`config.mk`:
```
export PLATFORM = asap7
export DESIGN_NAME = seq_logic_unit
export DESIGN_NICKNAME = d
export VERILOG_FILES = /design/src/rtl/seq_logic_unit.sv
export SDC_FILE = /design/constraint.sdc
export NUM_CORES = 1
export LEC_CHECK = 0
export BUFFER_PORTS_ARGS = -buffer_cell BUFx2_ASAP7_75t_R
export CAP_MARGIN = 20
export CORE_MARGIN = 1
export CORE_UTILIZATION = 58
export CORNER = BC
export DETAILED_ROUTE_END_ITERATION = 10
export PLACE_DENSITY = 0.91
export SETUP_SLACK_MARGIN = 40.0
export SLEW_MARGIN = 20
export SYNTH_ARGS = -nofsm -noshare
export SYNTH_HDL_FRONTEND = slang
export SYNTH_SLANG_ARGS = --single-unit
```
`constraint.sdc`:
```
# times in ps, capacitances in fF
create_clock -name clk -period 475 [get_ports clk]
set_clock_uncertainty 20 [all_clocks]
set_input_delay 23.75 -clock clk [delete_from_list [all_inputs] [get_ports clk]]
set_output_delay 23.75 -clock clk [all_outputs]
set_load 2 [all_outputs]
```
`src/rtl/seq_logic_unit.sv`:
```
// Multi-cycle bitwise logic unit (AND/OR/XOR/NOR), CHUNK bits per clock.
// Latency: N = WIDTH/CHUNK cycles from the accepted start edge to done.
// Backpressure: start is ignored while busy; result/zero hold until the next completion.
module seq_logic_unit #(
    parameter int WIDTH = 32,
    parameter int CHUNK = 8
) (
    input  logic             clk,
    input  logic             reset,
    input  logic             start,
    input  logic [1:0]       op,
    input  logic [WIDTH-1:0] a,
    input  logic [WIDTH-1:0] b,
    output logic             busy,
    output logic             done,
    output logic [WIDTH-1:0] result,
    output logic             zero
);

    localparam int N  = WIDTH / CHUNK;
    localparam int CW = (N > 1) ? $clog2(N) : 1;

    typedef enum logic {
        S_IDLE = 1'b0,
        S_RUN  = 1'b1
    } state_t;

    state_t             state_q, state_d;
    logic [CW-1:0]      cnt_q, cnt_d;
    logic [WIDTH-1:0]   a_sh_q, a_sh_d;
    logic [WIDTH-1:0]   b_sh_q, b_sh_d;
    logic [1:0]         op_q, op_d;
    logic [WIDTH-1:0]   acc_q, acc_d;
    logic [WIDTH-1:0]   result_q, result_d;
    logic               zero_q, zero_d;
    logic               done_q, done_d;

    logic [CHUNK-1:0]   chunk_res;
    logic [WIDTH-1:0]   acc_shift;
    logic [WIDTH-1:0]   a_nxt;
    logic [WIDTH-1:0]   b_nxt;
    logic               last_chunk;

    assign last_chunk = (cnt_q == CW'(N - 1));

    // Bitwise op on the current low chunk of the operand shift registers
    always_comb begin
        chunk_res = '0;
        case (op_q)
            2'b00:   chunk_res = a_sh_q[CHUNK-1:0] & b_sh_q[CHUNK-1:0];
            2'b01:   chunk_res = a_sh_q[CHUNK-1:0] | b_sh_q[CHUNK-1:0];
            2'b10:   chunk_res = a_sh_q[CHUNK-1:0] ^ b_sh_q[CHUNK-1:0];
            default: chunk_res = ~(a_sh_q[CHUNK-1:0] | b_sh_q[CHUNK-1:0]);
        endcase
    end

    // Chunk results enter at the MSB end so that after N shifts chunk 0 lands in bits [CHUNK-1:0];
    // the single-chunk case has no remaining accumulator bits to keep.
    generate
        if (N == 1) begin : g_single
            assign acc_shift = chunk_res;
            assign a_nxt     = '0;
            assign b_nxt     = '0;
        end else begin : g_multi
            assign acc_shift = {chunk_res, acc_q[WIDTH-1:CHUNK]};
            assign a_nxt     = {{CHUNK{1'b0}}, a_sh_q[WIDTH-1:CHUNK]};
            assign b_nxt     = {{CHUNK{1'b0}}, b_sh_q[WIDTH-1:CHUNK]};
        end
    endgenerate

    // FSM state register
    always_ff @(posedge clk or posedge reset) begin
        if (reset) begin
            state_q <= S_IDLE;
        end else begin
            state_q <= state_d;
        end
    end

    // FSM next-state: accept start in IDLE, leave RUN after the last chunk
    always_comb begin
        state_d = state_q;
        case (state_q)
            S_IDLE:  if (start) state_d = S_RUN;
            S_RUN:   if (last_chunk) state_d = S_IDLE;
            default: state_d = S_IDLE;
        endcase
    end

    // FSM outputs
    always_comb begin
        busy = (state_q == S_RUN);
    end

    // Datapath next-state: capture on start, step one chunk per RUN cycle, publish at completion
    always_comb begin
        cnt_d    = cnt_q;
        a_sh_d   = a_sh_q;
        b_sh_d   = b_sh_q;
        op_d     = op_q;
        acc_d    = acc_q;
        result_d = result_q;
        zero_d   = zero_q;
        done_d   = 1'b0;
        case (state_q)
            S_IDLE: begin
                if (start) begin
                    a_sh_d = a;
                    b_sh_d = b;
                    op_d   = op;
                    cnt_d  = '0;
                    acc_d  = '0;
                end
            end
            S_RUN: begin
                a_sh_d = a_nxt;
                b_sh_d = b_nxt;
                acc_d  = acc_shift;
                cnt_d  = cnt_q + 1'b1;
                if (last_chunk) begin
                    result_d = acc_shift;
                    zero_d   = (acc_shift == '0);
                    done_d   = 1'b1;
                    cnt_d    = '0;
                end
            end
            default: ;
        endcase
    end

    // Datapath registers; reset discards any in-flight operation
    always_ff @(posedge clk or posedge reset) begin
        if (reset) begin
            cnt_q    <= '0;
            a_sh_q   <= '0;
            b_sh_q   <= '0;
            op_q     <= '0;
            acc_q    <= '0;
            result_q <= '0;
            zero_q   <= 1'b1;
            done_q   <= 1'b0;
        end else begin
            cnt_q    <= cnt_d;
            a_sh_q   <= a_sh_d;
            b_sh_q   <= b_sh_d;
            op_q     <= op_d;
            acc_q    <= acc_d;
            result_q <= result_d;
            zero_q   <= zero_d;
            done_q   <= done_d;
        end
    end

    assign done   = done_q;
    assign result = result_q;
    assign zero   = zero_q;

endmodule

```
`asap7_excerpts/config.mk`:
```
# Excerpt of asap7/config.mk
# The design's config.mk overrides what is set with ?=.
export DONT_USE_CELLS          = *x1p*_ASAP7* *xp*_ASAP7*
export DONT_USE_CELLS          += SDF* ICG*
export IO_PLACER_H             ?= M4
export IO_PLACER_V             ?= M5
export MIN_ROUTING_LAYER       ?= M2
export MIN_CLK_ROUTING_LAYER   ?= M4
export MAX_ROUTING_LAYER       ?= M7
```
`asap7_excerpts/tech.lef`:
```
# Excerpt of asap7/lef/asap7_tech_1x_201209.lef
LAYER M1
  TYPE ROUTING ;
  DIRECTION VERTICAL ;
  PITCH 0.036 ;
  WIDTH 0.018 ;
END M1
LAYER M2
  TYPE ROUTING ;
  DIRECTION HORIZONTAL ;
  WIDTH 0.018 ;
  PITCH 0.045 0.036 ;
END M2
LAYER M3
  TYPE ROUTING ;
  DIRECTION VERTICAL ;
  PITCH 0.036 ;
  WIDTH 0.018 ;
END M3
LAYER M4
  TYPE ROUTING ;
  DIRECTION HORIZONTAL ;
  PITCH 0.048 ;
  WIDTH 0.024 ;
END M4
LAYER M5
  TYPE ROUTING ;
  DIRECTION VERTICAL ;
  PITCH 0.048 ;
  WIDTH 0.024 ;
END M5
LAYER M6
  TYPE ROUTING ;
  DIRECTION HORIZONTAL ;
  PITCH 0.064 ;
  WIDTH 0.032 ;
END M6
LAYER M7
  TYPE ROUTING ;
  DIRECTION VERTICAL ;
  PITCH 0.064 ;
  WIDTH 0.032 ;
  TYPE ROUTING ;
  DIRECTION VERTICAL ;
END M7
# Excerpt of asap7/lef/asap7sc7p5t_28_R_1x_220121a.lef
SITE asap7sc7p5t
  CLASS CORE ;
  SIZE 0.054 BY 0.270 ;
END asap7sc7p5t
```
`asap7_excerpts/setRC.tcl`:
```
# Excerpt of asap7/setRC.tcl
# Resistance in kohm and capacitance in fF, per um of wire. Final timing uses extracted values instead.
set_layer_rc -layer M2 -resistance 4.62311E-02 -capacitance 1.84542E-01
set_layer_rc -layer M3 -resistance 3.63251E-02 -capacitance 1.53955E-01
set_layer_rc -layer M4 -resistance 2.03083E-02 -capacitance 1.89434E-01
set_layer_rc -layer M5 -resistance 1.93005E-02 -capacitance 1.71593E-01
set_layer_rc -layer M6 -resistance 1.18619E-02 -capacitance 1.76146E-01
set_layer_rc -layer M7 -resistance 1.25311E-02 -capacitance 1.47030E-01
set_wire_rc -signal -resistance 3.23151E-02 -capacitance 1.73323E-01
set_wire_rc -clock -resistance 5.13971E-02 -capacitance 1.44549E-01
```
`asap7_excerpts/cells.lib`:
```
/* Parts of the Liberty data used for synthesis and timing (excerpt, values as in the source). It
   holds, for a selection of cell families, the type with the most instances after synthesis of run
   1. It also covers part of the worst setup path after layout of run 1. Delay tables are given for
   some arcs of that path, cut to the rows and columns near its slews and loads. Further tables are
   examples, with their first few index points only. Units and nominal conditions, the same in each
   file, are given once. Other cells, attributes and tables are omitted. */
/* asap7/lib/NLDM/asap7sc7p5t_AO_RVT_FF_nldm_211120.lib.gz */
library (asap7sc7p5t_AO_RVT_FF_nldm_211120) {
  delay_model : table_lookup;
  capacitive_load_unit (1,ff);
  leakage_power_unit : "1pW";
  time_unit : "1ps";
  voltage_unit : "1V";
  input_threshold_pct_fall : 50;
  input_threshold_pct_rise : 50;
  nom_temperature : 0;
  nom_voltage : 0.77;
  output_threshold_pct_fall : 50;
  output_threshold_pct_rise : 50;
  slew_lower_threshold_pct_fall : 10;
  slew_lower_threshold_pct_rise : 10;
  slew_upper_threshold_pct_fall : 90;
  slew_upper_threshold_pct_rise : 90;
  operating_conditions (PVT_0P77V_0C) {
    process : 1;
    temperature : 0;
    voltage : 0.77;
  }
  lu_table_template (delay_template_7x7_x1) {
    variable_1 : input_net_transition;
    variable_2 : total_output_net_capacitance;
  }
  cell (AOI21x1_ASAP7_75t_R) {
    area : 0.11664;
    leakage_power () {
      value : 80.7926;
    }
    pin (Y) {
      direction : output;
      function : "(!A1 * !B) + (!A2 * !B)";
      timing () {
        related_pin : "A2";
        timing_sense : negative_unate;
        timing_type : combinational;
        cell_rise (delay_template_7x7_x1) {
          index_1 ("40, 80");
          index_2 ("0.72, 1.44");
          values ( \
            "13.1869, 15.8286", \
            "17.0023, 20.3459" \
          );
        }
      }
    }
    pin (A1) {
      direction : input;
      capacitance : 1.23979;
      rise_capacitance : 1.22328;
      fall_capacitance : 1.23979;
    }
    pin (A2) {
      direction : input;
      capacitance : 1.08977;
      rise_capacitance : 1.08884;
      fall_capacitance : 1.08977;
    }
    pin (B) {
      direction : input;
      capacitance : 1.24162;
      rise_capacitance : 1.24162;
      fall_capacitance : 1.23913;
    }
  }
}
/* asap7/lib/NLDM/asap7sc7p5t_INVBUF_RVT_FF_nldm_220122.lib.gz */
library (asap7sc7p5t_INVBUF_RVT_FF_nldm_211120) {
  lu_table_template (delay_template_7x7_x1) {
    variable_1 : input_net_transition;
    variable_2 : total_output_net_capacitance;
  }
  cell (BUFx3_ASAP7_75t_R) {
    area : 0.08748;
    pin (Y) {
      direction : output;
      function : "A";
      timing () {
        related_pin : "A";
        timing_sense : positive_unate;
        timing_type : combinational;
        cell_fall (delay_template_7x7_x1) {
          index_1 ("160, 320");
          index_2 ("23.04, 46.08, 92.16");
          values ( \
            "56.6964, 74.5096, 110.114", \
            "71.0156, 88.8578, 124.479" \
          );
        }
      }
    }
    pin (A) {
      direction : input;
      capacitance : 0.693513;
      rise_capacitance : 0.693366;
      fall_capacitance : 0.693513;
    }
  }
  cell (BUFx6f_ASAP7_75t_R) {
    area : 0.1458;
    pin (Y) {
      direction : output;
      function : "A";
      timing () {
        related_pin : "A";
        timing_sense : positive_unate;
        timing_type : combinational;
        cell_rise (delay_template_7x7_x1) {
          index_1 ("20, 40, 80");
          index_2 ("23.04, 46.08, 92.16");
          values ( \
            "25.3504, 35.7968, 56.5456", \
            "28.9429, 39.4394, 60.216", \
            "33.6601, 44.03, 64.9119" \
          );
        }
      }
    }
    pin (A) {
      direction : input;
      capacitance : 1.33316;
      rise_capacitance : 1.33316;
      fall_capacitance : 1.32962;
    }
  }
  cell (INVx1_ASAP7_75t_R) {
    area : 0.04374;
    leakage_power () {
      value : 32.6162;
    }
    pin (Y) {
      direction : output;
      function : "!A";
    }
    pin (A) {
      direction : input;
      capacitance : 0.683716;
      rise_capacitance : 0.683678;
      fall_capacitance : 0.683716;
    }
  }
  cell (INVx2_ASAP7_75t_R) {
    area : 0.05832;
    pin (Y) {
      direction : output;
      function : "!A";
      timing () {
        related_pin : "A";
        timing_sense : negative_unate;
        timing_type : combinational;
        cell_fall (delay_template_7x7_x1) {
          index_1 ("80, 160");
          index_2 ("46.08, 92.16");
          values ( \
            "80.2448, 133.61", \
            "104.484, 160.105" \
          );
        }
      }
    }
    pin (A) {
      direction : input;
      capacitance : 1.32045;
      rise_capacitance : 1.31949;
      fall_capacitance : 1.32045;
    }
  }
}
/* asap7/lib/NLDM/asap7sc7p5t_OA_RVT_FF_nldm_211120.lib.gz */
library (asap7sc7p5t_OA_RVT_FF_nldm_211120) {
  cell (OA211x2_ASAP7_75t_R) {
    area : 0.11664;
    leakage_power () {
      value : 109.87;
    }
    pin (Y) {
      direction : output;
      function : "(A1 * B * C) + (A2 * B * C)";
    }
    pin (A1) {
      direction : input;
      capacitance : 0.541166;
      rise_capacitance : 0.536639;
      fall_capacitance : 0.541166;
    }
    pin (A2) {
      direction : input;
      capacitance : 0.570419;
      rise_capacitance : 0.570067;
      fall_capacitance : 0.570419;
    }
    pin (B) {
      direction : input;
      capacitance : 0.437017;
      rise_capacitance : 0.437017;
      fall_capacitance : 0.430291;
    }
    pin (C) {
      direction : input;
      capacitance : 0.447261;
      rise_capacitance : 0.447261;
      fall_capacitance : 0.439142;
    }
  }
}
/* asap7/lib/NLDM/asap7sc7p5t_SIMPLE_RVT_FF_nldm_211120.lib.gz */
library (asap7sc7p5t_SIMPLE_RVT_FF_nldm_250407) {
  power_lut_template (power_template_7x7) {
    variable_1 : input_transition_time;
    variable_2 : total_output_net_capacitance;
  }
  cell (NAND2x1_ASAP7_75t_R) {
    area : 0.08748;
    cell_leakage_power : 73.0228;
    leakage_power () {
      value : 73.0228;
    }
    pin (Y) {
      direction : output;
      function : "(!A) + (!B)";
      internal_power () {
        related_pin : "B";
        rise_power (power_template_7x7) {
          index_1 ("5, 10, 20");
          index_2 ("0.72, 1.44");
          values ( \
            "0.258992, 0.283162", \
            "0.236216, 0.257186", \
            "0.228164, 0.240709" \
          );
        }
      }
    }
    pin (A) {
      direction : input;
      capacitance : 1.07898;
      rise_capacitance : 1.07898;
      fall_capacitance : 1.04531;
    }
    pin (B) {
      direction : input;
      capacitance : 1.08055;
      rise_capacitance : 1.07894;
      fall_capacitance : 1.08055;
    }
  }
}
/* asap7/lib/NLDM/asap7sc7p5t_SEQ_RVT_FF_nldm_220123.lib */
library (asap7sc7p5t_SEQ_RVT_FF_nldm_220123) {
  lu_table_template (delay_template_7x7) {
    variable_1 : input_net_transition;
    variable_2 : total_output_net_capacitance;
  }
  power_lut_template (passive_power_template_7x1) {
    variable_1 : input_transition_time;
  }
  cell (DFFASRHQNx1_ASAP7_75t_R) {
    area : 0.37908;
    leakage_power () {
      value : 190.671;
    }
    pin (QN) {
      direction : output;
      function : "IQN";
      timing () {
        related_pin : "CLK";
        timing_sense : non_unate;
        timing_type : rising_edge;
        cell_rise (delay_template_7x7) {
          index_1 ("10, 20, 40");
          index_2 ("1.44, 2.88, 5.76");
          values ( \
            "42.001, 47.8334, 57.5094", \
            "44.7092, 50.5411, 60.2201", \
            "48.6359, 54.4694, 64.1477" \
          );
        }
      }
    }
    pin (CLK) {
      direction : input;
      capacitance : 0.503152;
      rise_capacitance : 0.503152;
      fall_capacitance : 0.502958;
      internal_power () {
        when : "(!D * !RESETN * !SETN * !QN)";
        rise_power (passive_power_template_7x1) {
          index_1 ("5, 10");
          values ( \
            "0.3345, 0.32966" \
          );
        }
      }
    }
    pin (D) {
      direction : input;
      capacitance : 0.623429;
      rise_capacitance : 0.623429;
      fall_capacitance : 0.620511;
    }
    pin (RESETN) {
      direction : input;
      capacitance : 0.802909;
      rise_capacitance : 0.802909;
      fall_capacitance : 0.800303;
    }
    pin (SETN) {
      direction : input;
      capacitance : 1.16446;
      rise_capacitance : 1.16211;
      fall_capacitance : 1.16446;
    }
    ff (IQN,IQNN) {
      clear : "!SETN";
      clocked_on : "CLK";
      next_state : "!D";
      preset : "!RESETN";
    }
  }
}
```
# [Cells and area after synthesis of run 1, for the excerpt's cell types]
[synth_cell_usage] cell_type="DFFASRHQNx1" n=127 area_um2=48.143
[synth_cell_usage] cell_type="NAND2x1" n=102 area_um2=8.923
[synth_cell_usage] cell_type="OA211x2" n=69 area_um2=8.048
[synth_cell_usage] cell_type="AOI21x1" n=49 area_um2=5.715
[synth_cell_usage] cell_type="INVx1" n=44 area_um2=1.925
[synth_cell_usage] cell_type="BUFx3" n=5 area_um2=0.437
[synth_cell_usage] cell_type="INVx2" n=2 area_um2=0.117
[synth_cell_usage] cell_type="BUFx6f" n=1 area_um2=0.146
[synth_cell_usage] cell_type="other types (20)" n=180 area_um2=18.473
[synth_cell_usage] cell_type="all cells" n=579 area_um2=91.927

# [Slew, load and delay along the final worst setup path of run 1]
# Extracted parasitics: loads include the wires, and delays are computed at the effective capacitance, not at the whole load.
[layout_path_start] path_kind="register -> register" launch_clk_at_ps=62.1
[layout_arcs] cell_type="DFFASRHQNx1" arc="CLK -> QN" edge_in_out="rise -> rise" input_wire_delay_ps=0.0 input_slew_ps=10.7 output_load_fF=2.04 arc_delay_ps=44.6
[layout_arcs] cell_type="BUFx6f" arc="A -> Y" edge_in_out="rise -> rise" input_wire_delay_ps=0.1 input_slew_ps=22.4 output_load_fF=78.01 arc_delay_ps=26.1
[layout_arcs] cell_type="INVx2" arc="A -> Y" edge_in_out="rise -> fall" input_wire_delay_ps=1.4 input_slew_ps=94.1 output_load_fF=56.72 arc_delay_ps=83.7
[layout_arcs] cell_type="BUFx3" arc="A -> Y" edge_in_out="fall -> fall" input_wire_delay_ps=31.8 input_slew_ps=192.7 output_load_fF=33.96 arc_delay_ps=63.8
[layout_arcs] cell_type="AOI21x1" arc="A2 -> Y" edge_in_out="fall -> rise" input_wire_delay_ps=8.7 input_slew_ps=72.3 output_load_fF=0.79 arc_delay_ps=16.6
[layout_capture] arrival_ps=339.0 t_required_ps=500.6 setup_slack_ps=161.6

==> results of run 1 <==
-- layout make-up --
class	count	share of cell area (%)
sequential	127	38.10
multi-input combinational	358	29.99
timing repair buffer	330	19.58
tie	127	4.396
clock buffer	28	3.923
tap	92	2.123
inverter	47	1.708
clock inverter	3	0.1846
-- registers in the layout (all words and copies together), names as in the netlist --
| signal | count |
|---|---|
| a_sh_q | 32 |
| acc_q | 24 |
| b_sh_q | 32 |
| busy | 1 |
| cnt_q | 2 |
| done | 1 |
| op_q | 2 |
| result | 32 |
| zero | 1 |
-- cell usage after synthesis --
cell type,count
INVx3,1
INVx2,2
AND3x1,3
BUFx3,5
AO32x2,1
AND2x2,1
OA21x2,30
BUFx2,38
OAI21x1,24
XOR2x2,2
TIEHIx1,1
NOR2x1,7
AO21x1,14
OA211x2,69
BUFx12f,1
MAJx2,3
NAND2x1,102
INVx1,44
OR3x1,30
AND4x1,5
AO22x2,3
AOI21x1,49
AND5x1,3
AO31x2,5
BUFx6f,1
XOR2x1,7
DFFASRHQNx1,127
BUFx4f,1
-- layer usage --
| metal | vias to the layer above | GRT usage [%] | share of wire (%) |
|---|---|---|---|
| M7 | - | 0 | 0 |
| M6 | 0 | 0 | 0.042 |
| M1 | 2703 | - | - |
| M3 | 899 | 28.38 | 55 |
| M2 | 4061 | 25.19 | 27 |
| M4 | 97 | 4.823 | 14 |
| M5 | 4 | 3.254 | 3.2 |
-- where the power goes --
part	leakage, nW	switching, mW	internal, mW
registers	14.5	0.195	0.663
clock network	4.73	0.162	0.286
logic	42.4	0.439	0.468
total	61.6	0.796	1.42
-- critical path, cell delays in order, from the launching register on --
cell and delay, ps:
DFFASRHQNx1 45, BUFx6f 26, INVx2 84, BUFx3 64
AOI21x1 17
-- cell families (layout without fill, tap and decap cells) --
family	after synthesis	after routing	synth area share (%)
AOI/OAI and AO/OA	195	195	24.57
and+or+nand+nor	151	151	14.54
buffers and inverters	93	408	6.360
DFF	127	127	52.37
other	1	127	0.04758
xor gates and xnor gates	9	9	1.681
adders and majority gates	3	3	0.4282
-- through the flow --
step	std cells	area [um^2]	total power, mW	hold slack, ps
2_1_floorplan	705	97.44	1.549	8.633
3_3_place_gp	858	104.4	1.655	17.26
3_5_place_dp	860	105.1	1.679	17.41
4_1_cts	1070	123.3	2.159	-27.13
5_1_grt	1112	126.4	2.267	-0.2228
6_report	1112	126.4	2.212	1.858
-- worst min-delay path by stage --
stage	startpoint	endpoint	cells after the start
2_1_floorplan	op[1]	op_q[1]$_DFFE_PP0P_	1
3_3_place_gp	a_sh_q[21]$_DFFE_PP0P_	a_sh_q[13]$_DFFE_PP0P_	1
3_5_place_dp	a_sh_q[21]$_DFFE_PP0P_	a_sh_q[13]$_DFFE_PP0P_	1
4_1_cts	b[1]	b_sh_q[1]$_DFFE_PP0P_	4
5_1_grt	a[27]	a_sh_q[27]$_DFFE_PP0P_	5
6_report	a[27]	a_sh_q[27]$_DFFE_PP0P_	5
-- timing repair --
action	CTS	global route
endpoints found under the hold margin	130	26
hold buffers	179	42
resized for setup	0	0
==> reports/qor.yml, run 1 <==
r2r_setup_slack_ps: 162
worstReg2RegEnd: "b_sh_q[19]$_DFFE_PP0P_"
outcome: "finished, final reports clean"
netlist_area_um2: 91.93
first_iter_violations: 169
core_um2: 155.6
utilization_pct: 81.21
synth_top_area_share_pct: 52.37
layout-drive-gt1-share_pct: 47.06
clockBufferDepth: 2
htree_levels: 4
initial_core_util_pct: 59.08
preCtsSetupSlack_ps: 168.0
clock-sinks: 127
wl_m3_um: 1316
mostFrequentLayoutCell: "BUFx2"
crit_path_end: "b_sh_q[19]$_DFFE_PP0P_"
seq_area_frac_synth_pct: 52.37
tns_ps: 0
place.gp.congestion: 0.5463
yosys_warnings: 1
synth_cell_types: 28
die_w_um: 14.59
grt_pass1_vias: 6948
numPortBuffers: 103
wl_m4_um: 345
syn_inst: 579
slew_viol_final: 0
max_slew_margin_pct: 33.35
p_per_area_mw_per_mm2: 17510
grt.overflow.total: 0
routed_via_density: 6.982
routed_wl_um: 2398
irDropWorstVdd_mv: 7.379
io_pins: 104
n_antenna_cell: 0
synth.avg_cell_area_um2: 0.1588
leakagePower_nw: 61.59
drv_cap: 0
start_kind: "flop"
critPathArrivalTime_ps: 339
layout_setup_ws_ps: 161.6
area_growth_pct: 37.46
detail_route.wl_per_cell_um: 2.156
dr_total_vias: 7764
die_h_um: 14.59
tightest_slew_ps: 213.3
grt_max_degree: 93
cts.clk_slew.worst_paths_ps: 12
rsz0062_at_grt: "no"
finalHoldViolCount: 0
multi_input_area_um2: 37.89
crit_type: "flop to flop"
first_pass_iters: 4
fillers: 536
r2r-start: "busy$_DFF_PP0_"
finalSetupViolCount: 0
finalNetCount: 1077
grt_pass1_wl_um: 3425
synth_seq_cells: 127
cts_inserted_buffers: 17
std_cell_rows: 46
crit_start: "busy$_DFF_PP0_"
crit_fanout: 92
hold_path_class: "input pin to flop"
clk-insertion-delay-late_ps: 62
clock-root-buffer: "BUFx4"
rr_worst_depth: 4
seqCellArea_um2: 48.14
drtAntennaViolNets: 0
drc: 0
fin_crit_ps: 313.4
period_share_pct: 65.97
final_cell_mix: "BUFx2 (328), DFFASRHQNx1 (127), TIEHIx1 (127)"
m2Wirelength_um: 658
cts_tree: "built"
synthTopCellsByArea: "DFFASRHQNx1 (52%), NAND2x1 (9.7%), OA211x2 (8.8%)"
grt_use_total_pct: 12.67
cp.required_ps: 501
post-cts-setup-buffers: 0
yosysTopAreaCell: "DFFASRHQNx1"
endpoint_kind: "flop"
die_area_um2: 212.8
dp_hpwl_um: 1153
fmax_mhz: 3191
(Power assumes the default switching activity.)
==> run 2: changes to the inputs <==
- CORE_UTILIZATION: 58 -> 52
- PLACE_DENSITY: 0.91 -> 0.87
- clock period: 475 -> 250 ps (I/O delays scaled with it)
==> reports/qor.yml, run 2 (synthesized netlist as in run 1, its figures left out) <==
die_area_um2: 233.9
fmax_mhz: 4652
critPathArrivalTime_ps: 241
max_slew_margin_pct: 55.29
final_cell_mix: "BUFx2 (398), DFFASRHQNx1 (127), TIEHIx1 (127)"
fin_crit_ps: 215.0
grt_pass1_vias: 6783
rsz0062_at_grt: "yes"
cp.required_ps: 276
drv_cap: 0
grt.overflow.total: 0
grt_pass1_wl_um: 3344
drtAntennaViolNets: 0
die_h_um: 15.30
hold_path_class: "input pin to asynchronous set/reset pin"
clk-insertion-delay-late_ps: 62
mostFrequentLayoutCell: "BUFx2"
initial_core_util_pct: 53.61
outcome: "finished with violations"
p_int_mw: 2.764
cts_tree: "built"
cts_inserted_buffers: 17
grt_use_total_pct: 11.38
n_antenna_cell: 0
p_sw_share_pct: 35.80
irDropWorstVdd_mv: 9.100
area_growth_pct: 44.74
dp_hpwl_um: 1215
post-cts-setup-buffers: 0
endpoint_kind: "flop"
grt_max_degree: 50
first_pass_iters: 4
crit_type: "flop to flop"
start_kind: "flop"
layout_setup_ws_ps: 35.02
io_pins: 104
htree_levels: 4
cts.clk_slew.worst_paths_ps: 10
leakagePower_nw: 66.28
clock-sinks: 127
violations: "negative hold slack"
tns_ps: 0
period_share_pct: 85.99
layout-drive-gt1-share_pct: 51.22
crit_fanout: 42
numPortBuffers: 103
combPwrFrac_pct: 42.8
finalHoldViolCount: 3
tightest_slew_ps: 143.1
core_um2: 171.5
place.gp.congestion: 0.5457
clockPowerShare_pct: 20.1
finalNetCount: 1162
first_iter_violations: 211
std_cell_rows: 48
slew_viol_final: 0
detail_route.wl_per_cell_um: 2.141
whs_ps: -0.7820
dr_total_vias: 8137
drc: 0
routed_via_density: 6.775
switching_power_mw: 1.542
fin_area_um2: 133.1
preCtsSetupSlack_ps: 46.23
fillers: 623
clockBufferDepth: 2
finalSetupViolCount: 0
die_w_um: 15.30
p_per_area_mw_per_mm2: 32360
power_frac_seq_pct: 37.1
clock-root-buffer: "BUFx4"
placedInstanceArea_um2: 106.2
routed_wl_um: 2571
-- run 2: changes by cell type in the layout (fill, tap and decap cells not counted), sizes merged --
cell and delta:
BUF +85
-- run 2: critical path, cell delays in order (launching register included) --
cell and delay, ps:
DFFASRHQNx1 55, BUFx5 39, OA211x2 53, AOI21x1 11
-- run 2: metrics by stage --
stage                     utilization, %  hold slack [ps]  power [mW]  instances
after floorplan                        -           -2.617       2.939        705
after global placement             61.94            9.406       3.170        877
after detailed placement           61.94            9.774       3.203        877
after CTS                          72.87           -39.86       4.178       1092
after global routing               77.60            2.414       4.415       1201
final                              77.60          -0.7820       4.306       1201
-- run 2: what timing repair did --
item | in CTS | in global routing
hold buffers | 184 | 109
setup endpoints to repair | 0 | 33
resized for setup | 0 | 10
hold endpoints to repair | 162 | 56
-- run 2: final cells by class --
type	count	area [um^2]	area share [%]
Clock inverter	3	0.2187	0.1644
Clock buffer	28	5.103	3.835
Timing Repair Buffer	415	31.16	23.42
Inverter	47	2.187	1.644
Multi-Input combinational cell	358	37.89	28.48
Tap cell	96	2.799	2.104
Tie cell	127	5.555	4.175
Sequential cell	127	48.14	36.18
-- run 2: power by group through the flow --
stage / clock, mW / sequential, mW / combinational [mW]
2_1_floorplan: 0 / 1.53 / 1.40
3_3_place_gp: 0 / 1.58 / 1.59
3_5_place_dp: 0 / 1.59 / 1.61
4_1_cts: 0.860 / 1.58 / 1.74
5_1_grt: 0.891 / 1.61 / 1.91
6_report: 0.863 / 1.60 / 1.84
-- run 2: worst paths after layout --
path / start / end / slack (ps) / depth (start not counted)
worst max-delay path: busy$_DFF_PP0_ / a_sh_q[2]$_DFFE_PP0P_ / 35 / 3
worst min-delay path: reset / result[1]$_DFFE_PP0P_ / -0.8 / 7
worst max register to register: busy$_DFF_PP0_ / a_sh_q[2]$_DFFE_PP0P_ / 35 / 3
worst min register to register: b_sh_q[15]$_DFFE_PP0P_ / b_sh_q[7]$_DFFE_PP0P_ / 17 / 1
max in group asynchronous: reset / zero$_DFFE_PP1P_ / 115 / 7
min in group clk: op[1] / op_q[1]$_DFFE_PP0P_ / 7 / 7
-- run 2: layer usage --
layer / track usage (%) / part of all wire [%] / wire length, um / up-vias
M3: 25.14 / 55 / 1409 / 806
M2: 23.51 / 28 / 730 / 4356
M6: 0 / 0 / 0 / 0
M5: 2.847 / 3.8 / 98 / 2
M7: 0 / 0 / 0 / -
M1: - / - / - / 2873
M4: 3.917 / 13 / 332 / 100
==> run 3: changes to the inputs <==
- CORE_MARGIN: 1 -> unset
- CORE_UTILIZATION: 52 -> 58
- PLACE_DENSITY: 0.87 -> 0.91
- clock period: 250 -> 220 ps (I/O delays scaled with it)
==> reports/qor.yml, run 3 (synthesized netlist as in run 1, its figures left out) <==
die_h_um: 14.59
dr_total_vias: 9053
grt_pass1_vias: 7469
die_area_um2: 212.8
fin_crit_ps: 214.5
hold_depth: 7
r2r-start: "op_q[1]$_DFFE_PP0P_"
dp_hpwl_um: 1255
numPortBuffers: 103
tightest_slew_ps: 129.8
io_pins: 104
clock-sinks: 127
violations: "negative hold slack"
first_iter_violations: 296
max_slew_margin_pct: 59.43
drc: 0
mostFrequentLayoutCell: "BUFx2"
n_antenna_cell: 0
crit_start: "op_q[1]$_DFFE_PP0P_"
layout-drive-gt1-share_pct: 53.56
hold_path_class: "input pin to flop"
m2_usage_pct: 29.35
outcome: "finished with violations"
crit_type: "flop to flop"
htree_levels: 4
grt_pass1_wl_um: 3917
grt_max_degree: 57
clk-insertion-delay-late_ps: 63
clock-root-buffer: "BUFx4"
first_pass_iters: 4
core_um2: 155.6
fmax_mhz: 4663
crit_fanout: 10
slew_viol_final: 0
endpoint_kind: "flop"
period_share_pct: 97.48
cts_inserted_buffers: 17
p_per_area_mw_per_mm2: 37910
start_kind: "flop"
tns_ps: 0
cts.clk_slew.worst_paths_ps: 12
initial_core_util_pct: 59.08
drv_cap: 0
routed_wl_um: 3219
min-delay-start: "a[6]"
grt.overflow.total: 0
cts_tree: "built"
detail_route.wl_per_cell_um: 2.647
cp.required_ps: 248
rsz0062_at_grt: "yes"
drtAntennaViolNets: 0
whs_ps: -0.3142
final_cell_mix: "BUFx2 (392), DFFASRHQNx1 (127), TIEHIx1 (127)"
std_cell_rows: 46
rr_worst_depth: 5
multi_input_area_um2: 38.84
routed_via_density: 7.445
irDropWorstVdd_mv: 12.33
grt.m3_usage_pct: 33.30
grtUsagem4_pct: 4.094
grt_use_total_pct: 14.71
clockBufferDepth: 2
seqCellArea_um2: 48.14
finalHoldViolCount: 1
fillers: 365
place.gp.congestion: 0.5796
busiest_layer: "M3"
finalSetupViolCount: 0
die_w_um: 14.59
critPathArrivalTime_ps: 242
area_growth_pct: 49.36
leakagePower_nw: 71.15
finalNetCount: 1180
## run 3: worst max-delay path: stages, from the launching register on
cell and delay (ps):
DFFASRHQNx1 67, INVx2 21, BUFx3 23, AO31x2 23
AND4x1 23, AO32x2 21
## run 3: final cells by class
type                       count  share of cell area, %
sequential                   127                  35.06
tie                          127                  4.046
clock inverter                 7                 0.4141
clock buffer                  25                  3.419
inverter                      47                  1.593
timing repair buffer         432                  25.14
multi-input combinational    358                  28.29
timing repair inverter         1                0.08495
tap                           92                  1.954
## run 3: path summary, 6_finish.rpt
path / endpoint / slack, ps
min reg2reg: a_sh_q[13]$_DFFE_PP0P_ / 18
max reg2reg: zero$_DFFE_PP1P_ / 6
min in group asynchronous: result[1]$_DFFE_PP0P_ / 12
max in group asynchronous: zero$_DFFE_PP1P_ / 75
max: zero$_DFFE_PP1P_ / 6
min: a_sh_q[6]$_DFFE_PP0P_ / -0.3
## run 3: per-layer routing
| metal | wire length, um | share of wire, % |
|---|---|---|
| M5 | 194 | 6.0 |
| M6 | 1 | 0.031 |
| M4 | 561 | 17 |
| M3 | 1656 | 51 |
| M7 | 0 | 0 |
| M2 | 803 | 25 |
## run 3: report_power, final
part	internal, mW	switching [mW]
Sequential	1.43	0.406
Combinational	1.19	1.19
Clock	0.605	0.389
## run 3: through the flow
stage                     area (um^2)  setup slack (ps)  total power [mW]  utilization, %  cells
final                           137.3             5.548             5.205           88.24   1216
after global routing            137.3             4.919             5.286           88.24   1216
after CTS                       128.1             13.30             4.841           82.33   1111
after detailed placement        106.8             15.10             3.682           68.65    880
after global placement          106.8             20.41             3.630           68.65    880
after floorplan                 97.64             21.82             3.349               -    705
## run 3: what timing repair did
| item | CTS | global route |
|---|---|---|
| endpoints found under the setup margin | 49 | 94 |
| hold buffers | 186 | 101 |
| endpoints found under the hold margin | 218 | 68 |
| cloned | 7 | 2 |
| resized for setup | 37 | 27 |
| setup buffers | 6 | 2 |
| pin swaps | 2 | 12 |
